### src/rtl/hex_display_ctrl_if.sv
// Nios-style register bus between the processor and the hex display driver.
interface hex_display_ctrl_if;
  logic [1:0]  address;
  logic        write;
  logic [31:0] writedata;
  logic        read;
  logic [31:0] readdata;

  modport master (
    output address, write, writedata, read,
    input  readdata
  );

  modport slave (
    input  address, write, writedata, read,
    output readdata
  );
endinterface

### src/rtl/hex_display_ctrl.sv
// Active-low 7-segment driver with blank/blink masks and power-on lamp test; HEX_DP_EN adds decimal points.
// Latency: zero-wait writes, readdata one cycle after read, hex_n one cycle after a register update; backpressure: none.
module hex_display_ctrl #(
  parameter int NUM_DIGITS       = 8,
  parameter int BLINK_DIV        = 25000000,
  parameter int LAMP_TEST_CYCLES = 50000000,
`ifdef HEX_DP_EN
  localparam int SEG_W = 8
`else
  localparam int SEG_W = 7
`endif
) (
  input  logic                        clk_0,
  input  logic                        reset,
  hex_display_ctrl_if.slave           bus,
  output logic [NUM_DIGITS*SEG_W-1:0] hex_n
);

  localparam int LW        = (LAMP_TEST_CYCLES > 1) ? $clog2(LAMP_TEST_CYCLES) : 1;
  localparam int BW        = (BLINK_DIV > 1) ? $clog2(BLINK_DIV) : 1;
  localparam int LAMP_LAST = (LAMP_TEST_CYCLES > 0) ? LAMP_TEST_CYCLES - 1 : 0;
  localparam int BLINK_LAST = BLINK_DIV - 1;

  typedef enum logic {LAMP = 1'b0, RUN = 1'b1} state_t;

  state_t                    state_q, state_d;
  logic [LW-1:0]             lamp_cnt_q, lamp_cnt_d;
  logic [BW-1:0]             blink_cnt_q;
  logic                      phase_q;
  logic [NUM_DIGITS*4-1:0]   data_q;
  logic [NUM_DIGITS-1:0]     blank_q;
  logic [NUM_DIGITS-1:0]     blink_q;
  logic                      force_lamp_q;
  logic                      blink_en_q;
  logic [NUM_DIGITS-1:0]     dp_q;
  logic [31:0]               ctrl_rd;
  logic [NUM_DIGITS*SEG_W-1:0] hex_d;
  logic                      restart;
  logic                      lamp_on;

  assign restart = bus.write && (bus.address == 2'd3) && bus.writedata[2];
  assign lamp_on = (state_q == LAMP) || force_lamp_q;

  function automatic logic [6:0] hex_decode(input logic [3:0] v);
    logic [6:0] s;
    case (v)
      4'h0: s = 7'h40;  4'h1: s = 7'h79;  4'h2: s = 7'h24;  4'h3: s = 7'h30;
      4'h4: s = 7'h19;  4'h5: s = 7'h12;  4'h6: s = 7'h02;  4'h7: s = 7'h78;
      4'h8: s = 7'h00;  4'h9: s = 7'h10;  4'hA: s = 7'h08;  4'hB: s = 7'h03;
      4'hC: s = 7'h46;  4'hD: s = 7'h21;  4'hE: s = 7'h06;  default: s = 7'h0E;
    endcase
    return s;
  endfunction

  // Lamp-test FSM; a restart pulse wins over the end-of-count transition.
  always_comb begin
    state_d    = state_q;
    lamp_cnt_d = lamp_cnt_q;
    if (restart) begin
      state_d    = LAMP;
      lamp_cnt_d = '0;
    end else if (state_q == LAMP) begin
      if (LAMP_TEST_CYCLES == 0 || lamp_cnt_q == LW'(LAMP_LAST)) begin
        state_d    = RUN;
        lamp_cnt_d = '0;
      end else begin
        lamp_cnt_d = lamp_cnt_q + 1'b1;
      end
    end
  end

  always_ff @(posedge clk_0 or posedge reset) begin
    if (reset) begin
      state_q    <= LAMP;
      lamp_cnt_q <= '0;
    end else begin
      state_q    <= state_d;
      lamp_cnt_q <= lamp_cnt_d;
    end
  end

  always_ff @(posedge clk_0 or posedge reset) begin
    if (reset) begin
      blink_cnt_q <= '0;
      phase_q     <= 1'b0;
    end else if (!blink_en_q) begin
      blink_cnt_q <= '0;
      phase_q     <= 1'b0;
    end else if (blink_cnt_q == BW'(BLINK_LAST)) begin
      blink_cnt_q <= '0;
      phase_q     <= ~phase_q;
    end else begin
      blink_cnt_q <= blink_cnt_q + 1'b1;
    end
  end

  always_ff @(posedge clk_0 or posedge reset) begin
    if (reset) begin
      data_q       <= '0;
      blank_q      <= '0;
      blink_q      <= '0;
      force_lamp_q <= 1'b0;
      blink_en_q   <= 1'b0;
      dp_q         <= '0;
    end else if (bus.write) begin
      case (bus.address)
        2'd0: data_q  <= bus.writedata[NUM_DIGITS*4-1:0];
        2'd1: blank_q <= bus.writedata[NUM_DIGITS-1:0];
        2'd2: blink_q <= bus.writedata[NUM_DIGITS-1:0];
        default: begin
          force_lamp_q <= bus.writedata[0];
          blink_en_q   <= bus.writedata[1];
`ifdef HEX_DP_EN
          dp_q         <= bus.writedata[8 +: NUM_DIGITS];
`endif
        end
      endcase
    end
  end

  always_comb begin
    ctrl_rd    = '0;
    ctrl_rd[0] = force_lamp_q;
    ctrl_rd[1] = blink_en_q;
    ctrl_rd[3] = (state_q == LAMP);
`ifdef HEX_DP_EN
    ctrl_rd[8 +: NUM_DIGITS] = dp_q;
`endif
  end

  // Registered read; a same-cycle write is not yet visible, so the old value returns.
  always_ff @(posedge clk_0 or posedge reset) begin
    if (reset) begin
      bus.readdata <= '0;
    end else if (bus.read) begin
      case (bus.address)
        2'd0:    bus.readdata <= 32'(data_q);
        2'd1:    bus.readdata <= 32'(blank_q);
        2'd2:    bus.readdata <= 32'(blink_q);
        default: bus.readdata <= ctrl_rd;
      endcase
    end
  end

  always_comb begin
    hex_d = '1;
    for (int k = 0; k < NUM_DIGITS; k++) begin
      if (lamp_on) begin
        hex_d[k*SEG_W +: SEG_W] = '0;
      end else if (blank_q[k] || (blink_q[k] && phase_q)) begin
        hex_d[k*SEG_W +: SEG_W] = '1;
      end else begin
        hex_d[k*SEG_W +: 7] = hex_decode(data_q[k*4 +: 4]);
`ifdef HEX_DP_EN
        hex_d[k*SEG_W + 7] = ~dp_q[k];
`endif
      end
    end
  end

  always_ff @(posedge clk_0 or posedge reset) begin
    if (reset) begin
      hex_n <= '0;
    end else begin
      hex_n <= hex_d;
    end
  end

endmodule

### src/flat_wrapper.sv
// flat-port wrapper written by rule: the top's interface ports become plain ports
module hex_display_ctrl_flat 
#(
  parameter int NUM_DIGITS       = 8,
  parameter int BLINK_DIV        = 25000000,
  parameter int LAMP_TEST_CYCLES = 50000000,

  localparam int SEG_W = 7

)
  (clk_0, reset, hex_n, bus_address, bus_write, bus_writedata, bus_read, bus_readdata);
  hex_display_ctrl_if bus_i ();
  input  logic clk_0;
  input  logic reset;
  output logic [NUM_DIGITS*SEG_W-1:0] hex_n;
  input wire logic [$bits(bus_i.address)-1:0] bus_address;
  input wire logic [$bits(bus_i.write)-1:0] bus_write;
  input wire logic [$bits(bus_i.writedata)-1:0] bus_writedata;
  input wire logic [$bits(bus_i.read)-1:0] bus_read;
  output wire logic [$bits(bus_i.readdata)-1:0] bus_readdata;
  assign bus_i.address = bus_address;
  assign bus_i.write = bus_write;
  assign bus_i.writedata = bus_writedata;
  assign bus_i.read = bus_read;
  assign bus_readdata = bus_i.readdata;
  hex_display_ctrl #(.NUM_DIGITS(NUM_DIGITS), .BLINK_DIV(BLINK_DIV), .LAMP_TEST_CYCLES(LAMP_TEST_CYCLES)) u_core (.clk_0(clk_0), .reset(reset), .bus(bus_i), .hex_n(hex_n));
endmodule
### config.mk
export PLATFORM = ihp-sg13g2
export DESIGN_NAME = hex_display_ctrl_flat
export DESIGN_NICKNAME = d
export VERILOG_FILES = /design/src/rtl/hex_display_ctrl_if.sv /design/src/rtl/hex_display_ctrl.sv /design/src/flat_wrapper.sv
export SDC_FILE = /design/constraint.sdc
export NUM_CORES = 1
export LEC_CHECK = 0
export BUFFER_PORTS_ARGS = -buffer_cell sg13g2_buf_2
export CAP_MARGIN = 10
export CORE_ASPECT_RATIO = 0.75
export CORE_UTILIZATION = 34
export DETAILED_ROUTE_END_ITERATION = 12
export HOLD_SLACK_MARGIN = 0.06
export SLEW_MARGIN = 20
export SYNTH_ARGS = -nofsm -noshare
export SYNTH_HDL_FRONTEND = slang
export SYNTH_SLANG_ARGS = --single-unit
export TNS_END_PERCENT = 30
### constraint.sdc
create_clock -name clk_0 -period 8.65 [get_ports clk_0]
set_input_delay 0.4325 -clock clk_0 [delete_from_list [all_inputs] [get_ports clk_0]]
set_output_delay 0.4325 -clock clk_0 [all_outputs]
set_load 0.005 [all_outputs]
==> out/summary.txt, run 1 <==
Post-Synthesis Cells: 990
Core area: 50300 sq um
Clk slew on worst S/H paths: 30 ps
Synthesized area per cell: 17.6 sq um
Worst Tran Pin Value: 383 ps
Pins over their fanout limit: 1
Fin nets: 1209
First-pass GRT wire length: 52.9 mm
WL Metal2: 17.3 mm
Pre-antenna DRT Iters: 4
Critical path fanouts, max: 8
Max rail drop VDD: 2.56 mV
Yosys warnings: 1
Failing checks: max-fanout violations
R2R cell count: 6
Post-CTS resize count: 0
Drt drc: 0
Placement Setup Slack: 6840 ps
Distinct cell type count after synthesis: 32
Worst setup margin: 7050 ps
Metal4 Wirelength: 226 microns
Die Wd: 297 microns
CTS tree: built
Flops & latches, synth: 191
R2R setup slack: 7050 ps
Routed WL per cell: 28.9 microns
CTS Buf Count: 49
Worst Skew: 8.22 ps
Placement Rows: 51
IO Count: 126
FILL cells: 3062
Share of the yosys chip area belonging to registers: 53.6%
Synth Flop Type: dfrbpq_1
IO buf count: 125
CP Capture Point: u_core.lamp_cnt_q[12]$_DFFE_PP0P_
Max-Cap Viols: 0
Multi-input logic area: 7160 sq um
Final Max Tran Viols: 0
Pleak: 2010 nW
Hold Buf Count CTS: 0
Crit path time final: 1600 ps
Starting Density: 34.7%
Largest net degree at the start of global routing: 17
Initial antenna violation count: 0
Setup TNS: 0 ps
Slew headroom: 84.7%
Hold slack final: 250 ps
Startpoint Class: register
Max clock buf depth: 3
Worst Path Arrival: 1850 ps
Pwr dens: 125 nW/um^2
GRT Overall Usage: 6.43%
Vias per inst: 6.33
Clk sinks: 191
Worst R2R Start: u_core.lamp_cnt_q[1]$_DFFE_PP0P_
# Taps: 0
Vias in the first global route: 7848
CP Capture Type: register
WS Path Type: register to register
Iteration-0 DRC Markers: 308
Hold Path Class: primary input to register
H-tree level count: 5
Grt ovf: 0
Worst R2R End: u_core.lamp_cnt_q[12]$_DFFE_PP0P_
N_diodes: 0
# Post-CTS Setup Buffers: 0
Final Cycle Share: 18.5%
DR WL Metal3: 16.2 mm
Setup violators final: 0
Die ar.: 68600 sq um
Synthesized area: 17500 sq um
Max Freq: 626 MHz
Dpl hpwl: 25.8 mm
Unrepaired setup endpoints after global routing: no
Worst-Skew Late Latency: 370 ps
Routed WL: 33.8 mm
Fraction of layout cells with a size suffix above 1: 15.6%
Status: complete, but fails checks
Vias: 7407
Sequential Area: 9360 sq um
Final ANT Viol Nets: 0
Die height: 231 microns
Final Hold Fails: 0
CTS root buf: buf_8
Syn nets: 1028
GP Congestion: 0.543
Layout area overhead: 15.2%
Critical Path RT: 8900 ps
Worst Setup SP: u_core.lamp_cnt_q[1]$_DFFE_PP0P_
==> worst max-delay path: stages, from the launching register on <==
cell,delay (ps)
dfrbpq_1,200
nand4_1,340
nor4_2,420
a21oi_2,170
buf_1,150
and2_1,100
mux2_1,110
==> worst min-delay path by stage <==
stage	startpoint	depth (start not counted)	slack, ps	to
after floorplan	u_core.lamp_cnt_q[22]$_DFFE_PP0P_	2	270	u_core.lamp_cnt_q[22]$_DFFE_PP0P_
after global placement	u_core.lamp_cnt_q[22]$_DFFE_PP0P_	2	280	u_core.lamp_cnt_q[22]$_DFFE_PP0P_
after detailed placement	u_core.lamp_cnt_q[22]$_DFFE_PP0P_	2	290	u_core.lamp_cnt_q[22]$_DFFE_PP0P_
after CTS	bus_writedata[26]	2	210	u_core.data_q[26]$_DFFE_PP0P_
after global routing	bus_writedata[27]	2	210	u_core.data_q[27]$_DFFE_PP0P_
final	bus_writedata[26]	2	250	u_core.data_q[26]$_DFFE_PP0P_
==> report_power, final <==
group	internal, mW	total [mW]	switching [mW]
clock network	0.549	0.820	0.269
logic	0.158	0.330	0.173
registers	1.31	1.37	0.0563
==> layer usage <==
metal	share of wire, %	GRT usage, %	vias to the layer above
Metal5	0	0	-
Metal4	0.67	0.0249	0
Metal3	48	11.2	67
Metal2	51	14.8	3447
Metal1	-	-	3893
==> through the flow <==
stage	std cells	cell area (sq um)	power [mW]	util (%)
floorplan	990	17500	1.62	-
detailed placement	1120	18600	1.71	36.9
CTS	1170	20100	2.52	39.9
finish	1170	20100	2.52	39.9
global route	1170	20100	2.61	39.9
global placement	1120	18600	1.70	36.9
==> area by class of cell <==
type                    instances  share of cell area, %
inverters                      38                   1.03
flip-flops and latches        191                   46.5
clock buffers                  49                   7.48
repair buffers                227                   9.32
clock inverters                 1                 0.0271
multi-input cells             664                   35.6
==> placed cells by master, fill, tap and decap left out <==
cell type,n
dfrbpq_1,191
buf_2,125
buf_1,102
nor2_1,93
a21oi_1,87
mux2_1,65
nand2b_1,55
o21ai_1,52
inv_1,39
nand2_1,36
nor2b_1,34
and2_1,34
buf_8,33
a22oi_1,32
nand3_1,30
nand4_1,22
xor2_1,19
a21o_1,19
xnor2_1,18
nor3_1,17
buf_16,16
a221oi_1,9
mux4_1,7
or3_1,6
or2_1,6
nand3b_1,4
and3_1,4
nor4_2,4
and4_1,3
nor3_2,3
or4_1,2
nor4_1,2
a21oi_2,1
==> cell usage after synthesis, drive strengths merged (20+ instances only) <==
cell	n	area (sq um)
nand2b	55	499
o21ai	52	472
a21oi	88	804
nor2b	34	308
and2	34	308
inv	38	207
dfrbpq	191	9360
a22oi	32	347
buf	97	735
nor3	20	203
mux2	65	1180
nor2	93	675
nand2	36	261
nand3	30	272
nand4	22	240
==> registers in the layout, summed over array words and instances, names as in the netlist, 8 cells and up <==
signal and cells:
u_core.hex_n 56, u_core.lamp_cnt_q 26, u_core.blink_cnt_q 25, u_core.blank_q 8
u_core.bus.readdata 32, u_core.data_q 32, u_core.blink_q 8
==> kinds of logic after synthesis <==
group                     count (synthesis)  share of synthesized area, %
muxes                                    72                          8.28
and+or+nand+nor                         355                          18.2
DFF                                     191                          53.6
xor gates and xnor gates                 37                          3.08
buffers and inverters                   135                          5.39
AOI/OAI and AO/OA                       200                          11.4
Note: power is estimated with default switching activity, not from simulation.
==> run 2, diff against run 1 <==
- ABC_AREA: not set -> 1
- clock period: 8.65 -> 1.6 ns (I/O delays scaled with it)
==> out/summary.txt, run 2 <==
Core area: 47900 sq um
CTS Buf Count: 49
Top reg by flops: u_core.hex_n
Startpoint Class: register
Distinct cell type count after synthesis: 25
Post-Synthesis Cells: 1060
Critical-path cell list: nand2_2, nor3_2, nand4_1, nor3_2, nand4_1, nor3_2, nand3_1, nor3_2, buf_8, nand3_1, a21oi_1
Dpl hpwl: 25.9 mm
N_diodes: 0
Unrepaired setup endpoints after global routing: yes
Worst Tran Pin Value: 302 ps
Max rail drop VDD: 14.2 mV
Worst-Skew Late Latency: 370 ps
CTS tree: built
Clk slew on worst S/H paths: 30 ps
Worst Path Arrival: 1810 ps
Vias: 7951
CP Capture Type: register
CP max-delay cell: dfrbpq_2
Vias per inst: 5.92
Die height: 226 microns
Flops & latches, synth: 191
Pwr Total: 13.1 mW
Share of the yosys chip area belonging to registers: 56.8%
Fraction of layout cells with a size suffix above 1: 16.5%
Post-Place Cells: 1241
Vias in the first global route: 8391
Final Hold Fails: 0
Grt ovf: 0
Max Freq: 637 MHz
Placement Setup Slack: -45.1 ps
Routed WL per cell: 25.6 microns
Final Max Tran Viols: 0
Die ar.: 65200 sq um
CP max stage delay: 190 ps
Worst setup margin: 30.4 ps
GRT Overall Usage: 6.90%
Non-filler cells, final: 1342
WS Path Type: register to register
First-pass GRT wire length: 54.1 mm
Count leader, synth: dfrbpq_1
Crit path time final: 1570 ps
Hold slack final: 74.3 ps
Pins over their fanout limit: 1
Commonest cells after routing, fill and taps aside: 188 x dfrbpq_1, 149 x inv_1, 136 x a21oi_1
Critical path fanouts, max: 7
Critical Path RT: 1840 ps
Top cell type's share of synthesized area: 56.8%
Slew headroom: 88.0%
Die Wd: 289 microns
Placed cell area: 18000 sq um
Max clock buf depth: 3
IO buf count: 125
Largest net degree at the start of global routing: 17
Most area-hungry cell type in the Yosys netlist: dfrbpq_1
Clk sinks: 191
Setup TNS: 0 ps
Failing checks: max-fanout violations
Largest registers: u_core.hex_n: 56 flops, u_core.bus.readdata: 32 flops, u_core.data_q: 32 flops
Synthesized area: 16500 sq um
Most common cell after layout, fill and taps aside: dfrbpq_1
Final Cycle Share: 98.1%
Pre-antenna DRT Iters: 4
Pwr dens: 644 nW/um^2
Max FFs per register: 56
Hold Path Class: primary input to register
Fin area: 20300 sq um
Setup violators final: 0
Status: complete, but fails checks
Routed WL: 34.3 mm
Syn nets: 1098
Layout area overhead: 23.6%
IO Count: 126
Initial antenna violation count: 0
Pleak: 1830 nW
CTS root buf: buf_8
Placement Rows: 50
Max-Cap Viols: 0
Yosys warnings: 1
CP most frequent cell: nor3_2
GP Congestion: 0.550
Synthesized area per cell: 15.5 sq um
H-tree level count: 5
Final core area utilization: 42.5%
Post-synth top cells: 191 x dfrbpq_1, 155 x inv_1, 138 x nor2_1
Iteration-0 DRC Markers: 351
Worst Skew: 8.68 ps
Drt drc: 0
# Taps: 0
Starting Density: 34.4%
Final ANT Viol Nets: 0
Largest cells by area after synthesis: dfrbpq_1 57%, a21oi_1 7.5%, nor2_1 6.1%
Synth Flop Type: dfrbpq_1
Fin nets: 1381
-- run 2: cell count changes after synthesis, moves of 24 or more --
cell | before | now
inv_1 | 38 | 155
a21oi_1 | 87 | 136
nor2_1 | 93 | 138
buf_1 | 86 | 53
nand2_1 | 36 | 101
o21ai_1 | 52 | 76
nor3_1 | 17 | 72
nand2b_1 | 55 | 4
mux2_1 | 65 | 0
and2_1 | 34 | 4
nor2b_1 | 34 | 7
-- run 2: timing repair --
| action | CTS | global route |
|---|---|---|
| hold buffers | 36 | 0 |
| hold endpoints to repair | 58 | 0 |
| setup buffers | 4 | 11 |
| pin swaps | 2 | 12 |
| endpoints found under the setup margin | 8 | 19 |
| gates resized for setup | 6 | 20 |
-- run 2: worst paths after layout --
check                      depth (start not counted)                                  end  slack (ps)                             from
max                                               11     u_core.blink_cnt_q[22]$_DFF_PP0_          30  u_core.blink_cnt_q[0]$_DFF_PP0_
min                                                3  u_core.bus.readdata[25]$_DFFE_PP0P_          70                         bus_read
max reg2reg                                       11     u_core.blink_cnt_q[22]$_DFF_PP0_          30  u_core.blink_cnt_q[0]$_DFF_PP0_
min reg2reg                                        1      u_core.blink_cnt_q[0]$_DFF_PP0_         270  u_core.blink_cnt_q[0]$_DFF_PP0_
max in group asynchronous                          6            u_core.hex_n[2]$_DFF_PP0_         650                            reset
min in group asynchronous                          4           u_core.hex_n[49]$_DFF_PP0_         420                            reset
-- run 2: power breakdown --
| part | switching, mW | internal, mW |
|---|---|---|
| logic | 0.818 | 0.511 |
| clock network | 1.49 | 2.97 |
| registers | 0.272 | 7.04 |
-- run 2: layout make-up --
type | instances | area [sq um]
clock buffers | 49 | 1500
clock inverters | 1 | 5.44
fillers | 2953 | 27600
inverters | 156 | 871
multi-input cells | 659 | 5920
flip-flops and latches | 191 | 9360
repair buffers | 286 | 2680
-- run 2: metal layers --
| metal | GRT usage (%) | wire [microns] |
|---|---|---|
| Metal4 | 0.106 | 662 |
| Metal5 | 0 | 58 |
| Metal3 | 12.3 | 16500 |
| Metal2 | 15.4 | 17000 |
-- run 2: worst max-delay path, delay by kind of cell, from the launching register on --
family,cells,cell delay (ps)
and+or+nand+nor,9,1070
buffers and inverters,1,110
AOI/OAI and AO/OA,1,70
DFF,1,190
-- run 2: cell families after synthesis --
kind of cell    share of synthesized area (%)
compound gates                           15.8
flops                                    56.8
xor+xnor                                0.441
simple gates                             19.3
buf+inv                                  7.58
==> run 3, diff against run 2 <==
--- a/config.mk
+++ b/config.mk
@@ -17,3 +17,3 @@
 export SYNTH_HDL_FRONTEND = slang
 export SYNTH_SLANG_ARGS = --single-unit
-export TNS_END_PERCENT = 30
+export TNS_END_PERCENT = 100
==> constraint.sdc (replaced) <==
create_clock -name clk_0 -period 1.6 [get_ports clk_0]
set_input_delay 0.16 -clock clk_0 [delete_from_list [all_inputs] [get_ports clk_0]]
set_output_delay 0.16 -clock clk_0 [all_outputs]
set_load 0.005 [all_outputs]
==> out/summary.txt, run 3 (synthesis results as in run 2) <==
R2R setup slack: 10 ps
Layout area overhead: 23.5%
Grt ovf: 0
Die height: 226 microns
Internal: 10.5 mW
Pwr dens: 644 nW/um^2
Iteration-0 DRC Markers: 267
Critical path fanouts, max: 3
WS Path Type: register to register
Final core area utilization: 42.4%
Core area: 47900 sq um
Placement Rows: 50
Worst path bufs/invs: 1
Drt drc: 0
Max rail drop VDD: 5.77 mV
Unrepaired setup endpoints after global routing: yes
Routed WL: 34.0 mm
WHS Endpoint: u_core.blink_q[1]$_DFFE_PP0P_
Flop pwr share: 55.8%
Vias: 8069
Switch share: 19.6%
Hold slack final: 79.2 ps
Critical Path RT: 1850 ps
Worst Tran Pin Value: 338 ps
Final ANT Viol Nets: 0
Largest net degree at the start of global routing: 17
Max Freq: 630 MHz
CTS root buf: buf_8
Most common cell after layout, fill and taps aside: dfrbpq_1
Status: complete, but fails checks
Worst Hold Launch: bus_writedata[1]
Commonest cells after routing, fill and taps aside: 188 x dfrbpq_1, 149 x inv_1, 137 x buf_2
GRT Overall Usage: 6.80%
Fraction of layout cells with a size suffix above 1: 16.6%
Metal4 Wirelength: 900 microns
Worst R2R Start: u_core.blink_cnt_q[0]$_DFF_PP0_
CP top delay family: simple AND/OR/NAND/NOR gates
DR WL Metal3: 16.5 mm
GP Congestion: 0.550
Pleak: 1840 nW
H-tree level count: 5
Top Layer Used: Metal5
Initial antenna violation count: 0
Final Hold Fails: 0
Worst Path Arrival: 1840 ps
Setup violators final: 0
Worst R2R End: u_core.blink_cnt_q[23]$_DFF_PP0_
Pre-antenna DRT Iters: 4
Setup TNS: 0 ps
FILL cells: 2896
CTS Buf Count: 49
Pwr Total: 13.1 mW
Hold Path Class: primary input to register
CP most frequent cell: nor3_2
CTS tree: built
Top reg by flops: u_core.hex_n
Startpoint Class: register
CP max-delay cell: dfrbpq_2
Die ar.: 65200 sq um
N_diodes: 0
CP max stage delay: 190 ps
Vias in the first global route: 8439
CP Capture Type: register
Critical-path cell list: nand2_2, nor3_2, nand4_1, nor3_2, nand3_1, nor3_2, nand3_1, nor3_2, buf_2, nand2_2, nand2b_1, and3_1
Pins over their fanout limit: 1
Die Wd: 289 microns
Vias per inst: 6.00
Dpl hpwl: 25.6 mm
WL Metal2: 16.6 mm
Starting Density: 34.4%
Fin nets: 1383
Worst Skew: 7.53 ps
IO buf count: 125
First-pass GRT wire length: 53.3 mm
Logic pwr share: 10.2%
Clk slew on worst S/H paths: 30 ps
Final Cycle Share: 99.3%
Max-Cap Viols: 0
Clk sinks: 191
Largest registers: u_core.hex_n: 56 flops, u_core.bus.readdata: 32 flops, u_core.data_q: 32 flops
Crit path time final: 1590 ps
Switching power: 2.57 mW
Final Max Tran Viols: 0
Max clock buf depth: 3
Max FFs per register: 56
IO Count: 126
Routed WL per cell: 25.3 microns
Slew headroom: 86.5%
# Taps: 0
R2R cell count: 12
Clock share of power: 34.0%
Worst-Skew Late Latency: 370 ps
Failing checks: max-fanout violations
Hold depth: 3
==> run 3: changes by cell type in the layout (fill, tap and decap cells not counted), sizes merged <==
cell,before,now
buf,299,306
dlygate4sd3,36,31
==> run 3: final cells by class <==
| class | count | area (sq um) | share of cell area (%) |
|---|---|---|---|
| inverters | 156 | 875 | 4.30 |
| clock inverters | 1 | 5.44 | 0.0268 |
| clock buffers | 49 | 1500 | 7.40 |
| multi-input cells | 659 | 5930 | 29.1 |
| flip-flops and latches | 191 | 9360 | 46.0 |
| repair buffers | 288 | 2660 | 13.1 |
==> run 3: what timing repair did <==
action | 4_1_cts | 5_1_grt
pin swaps | 4 | 20
endpoints found under the hold margin | 45 | 0
gates resized for setup | 4 | 24
hold buffers | 31 | 0
setup buffers | 1 | 20
endpoints found under the setup margin | 7 | 19
==> run 3: layer usage <==
layer   vias to the layer above  GRT usage (%)
Metal5                        -              0
Metal4                        2          0.106
Metal3                      186           12.1
Metal2                     3666           15.2
Metal1                     4215              -
==> run 3: worst max-delay path by stage <==
stage	from	to	slack (ps)	cells after the start
global route	u_core.blink_cnt_q[0]$_DFF_PP0_	u_core.blink_cnt_q[21]$_DFF_PP0_	-130	11
global placement	u_core.lamp_cnt_q[0]$_DFFE_PP0P_	u_core.lamp_cnt_q[22]$_DFFE_PP0P_	20	14
finish	u_core.blink_cnt_q[0]$_DFF_PP0_	u_core.blink_cnt_q[23]$_DFF_PP0_	10	12
CTS	u_core.lamp_cnt_q[0]$_DFFE_PP0P_	u_core.lamp_cnt_q[24]$_DFFE_PP0P_	10	14
detailed placement	u_core.lamp_cnt_q[0]$_DFFE_PP0P_	u_core.lamp_cnt_q[22]$_DFFE_PP0P_	-40	14
floorplan	u_core.blink_cnt_q[0]$_DFF_PP0_	u_core.blink_cnt_q[21]$_DFF_PP0_	40	10
==> run 3: power by group through the flow <==
stage                     clock (mW)  combinational, mW  sequential, mW
final                           4.45               1.34            7.31
after detailed placement           0               1.25            7.36
after CTS                       4.50               1.32            7.31
after global placement             0               1.23            7.35
after floorplan                    0              0.949            7.23
after global routing            4.69               1.51            7.36
==> run 3: worst min-delay path, cell delays in order <==
cell and delay (ps):
buf_2 60, inv_1 110, o21ai_1 90
==> run 3: metrics by stage <==
stage	cell area (sq um)	instances	worst slack, ps
after detailed placement	18100	1244	-35.6
after CTS	20100	1326	14.2
after floorplan	16500	1060	36.2
after global placement	18100	1244	16.8
after global routing	20300	1344	-134
final	20300	1344	11.5
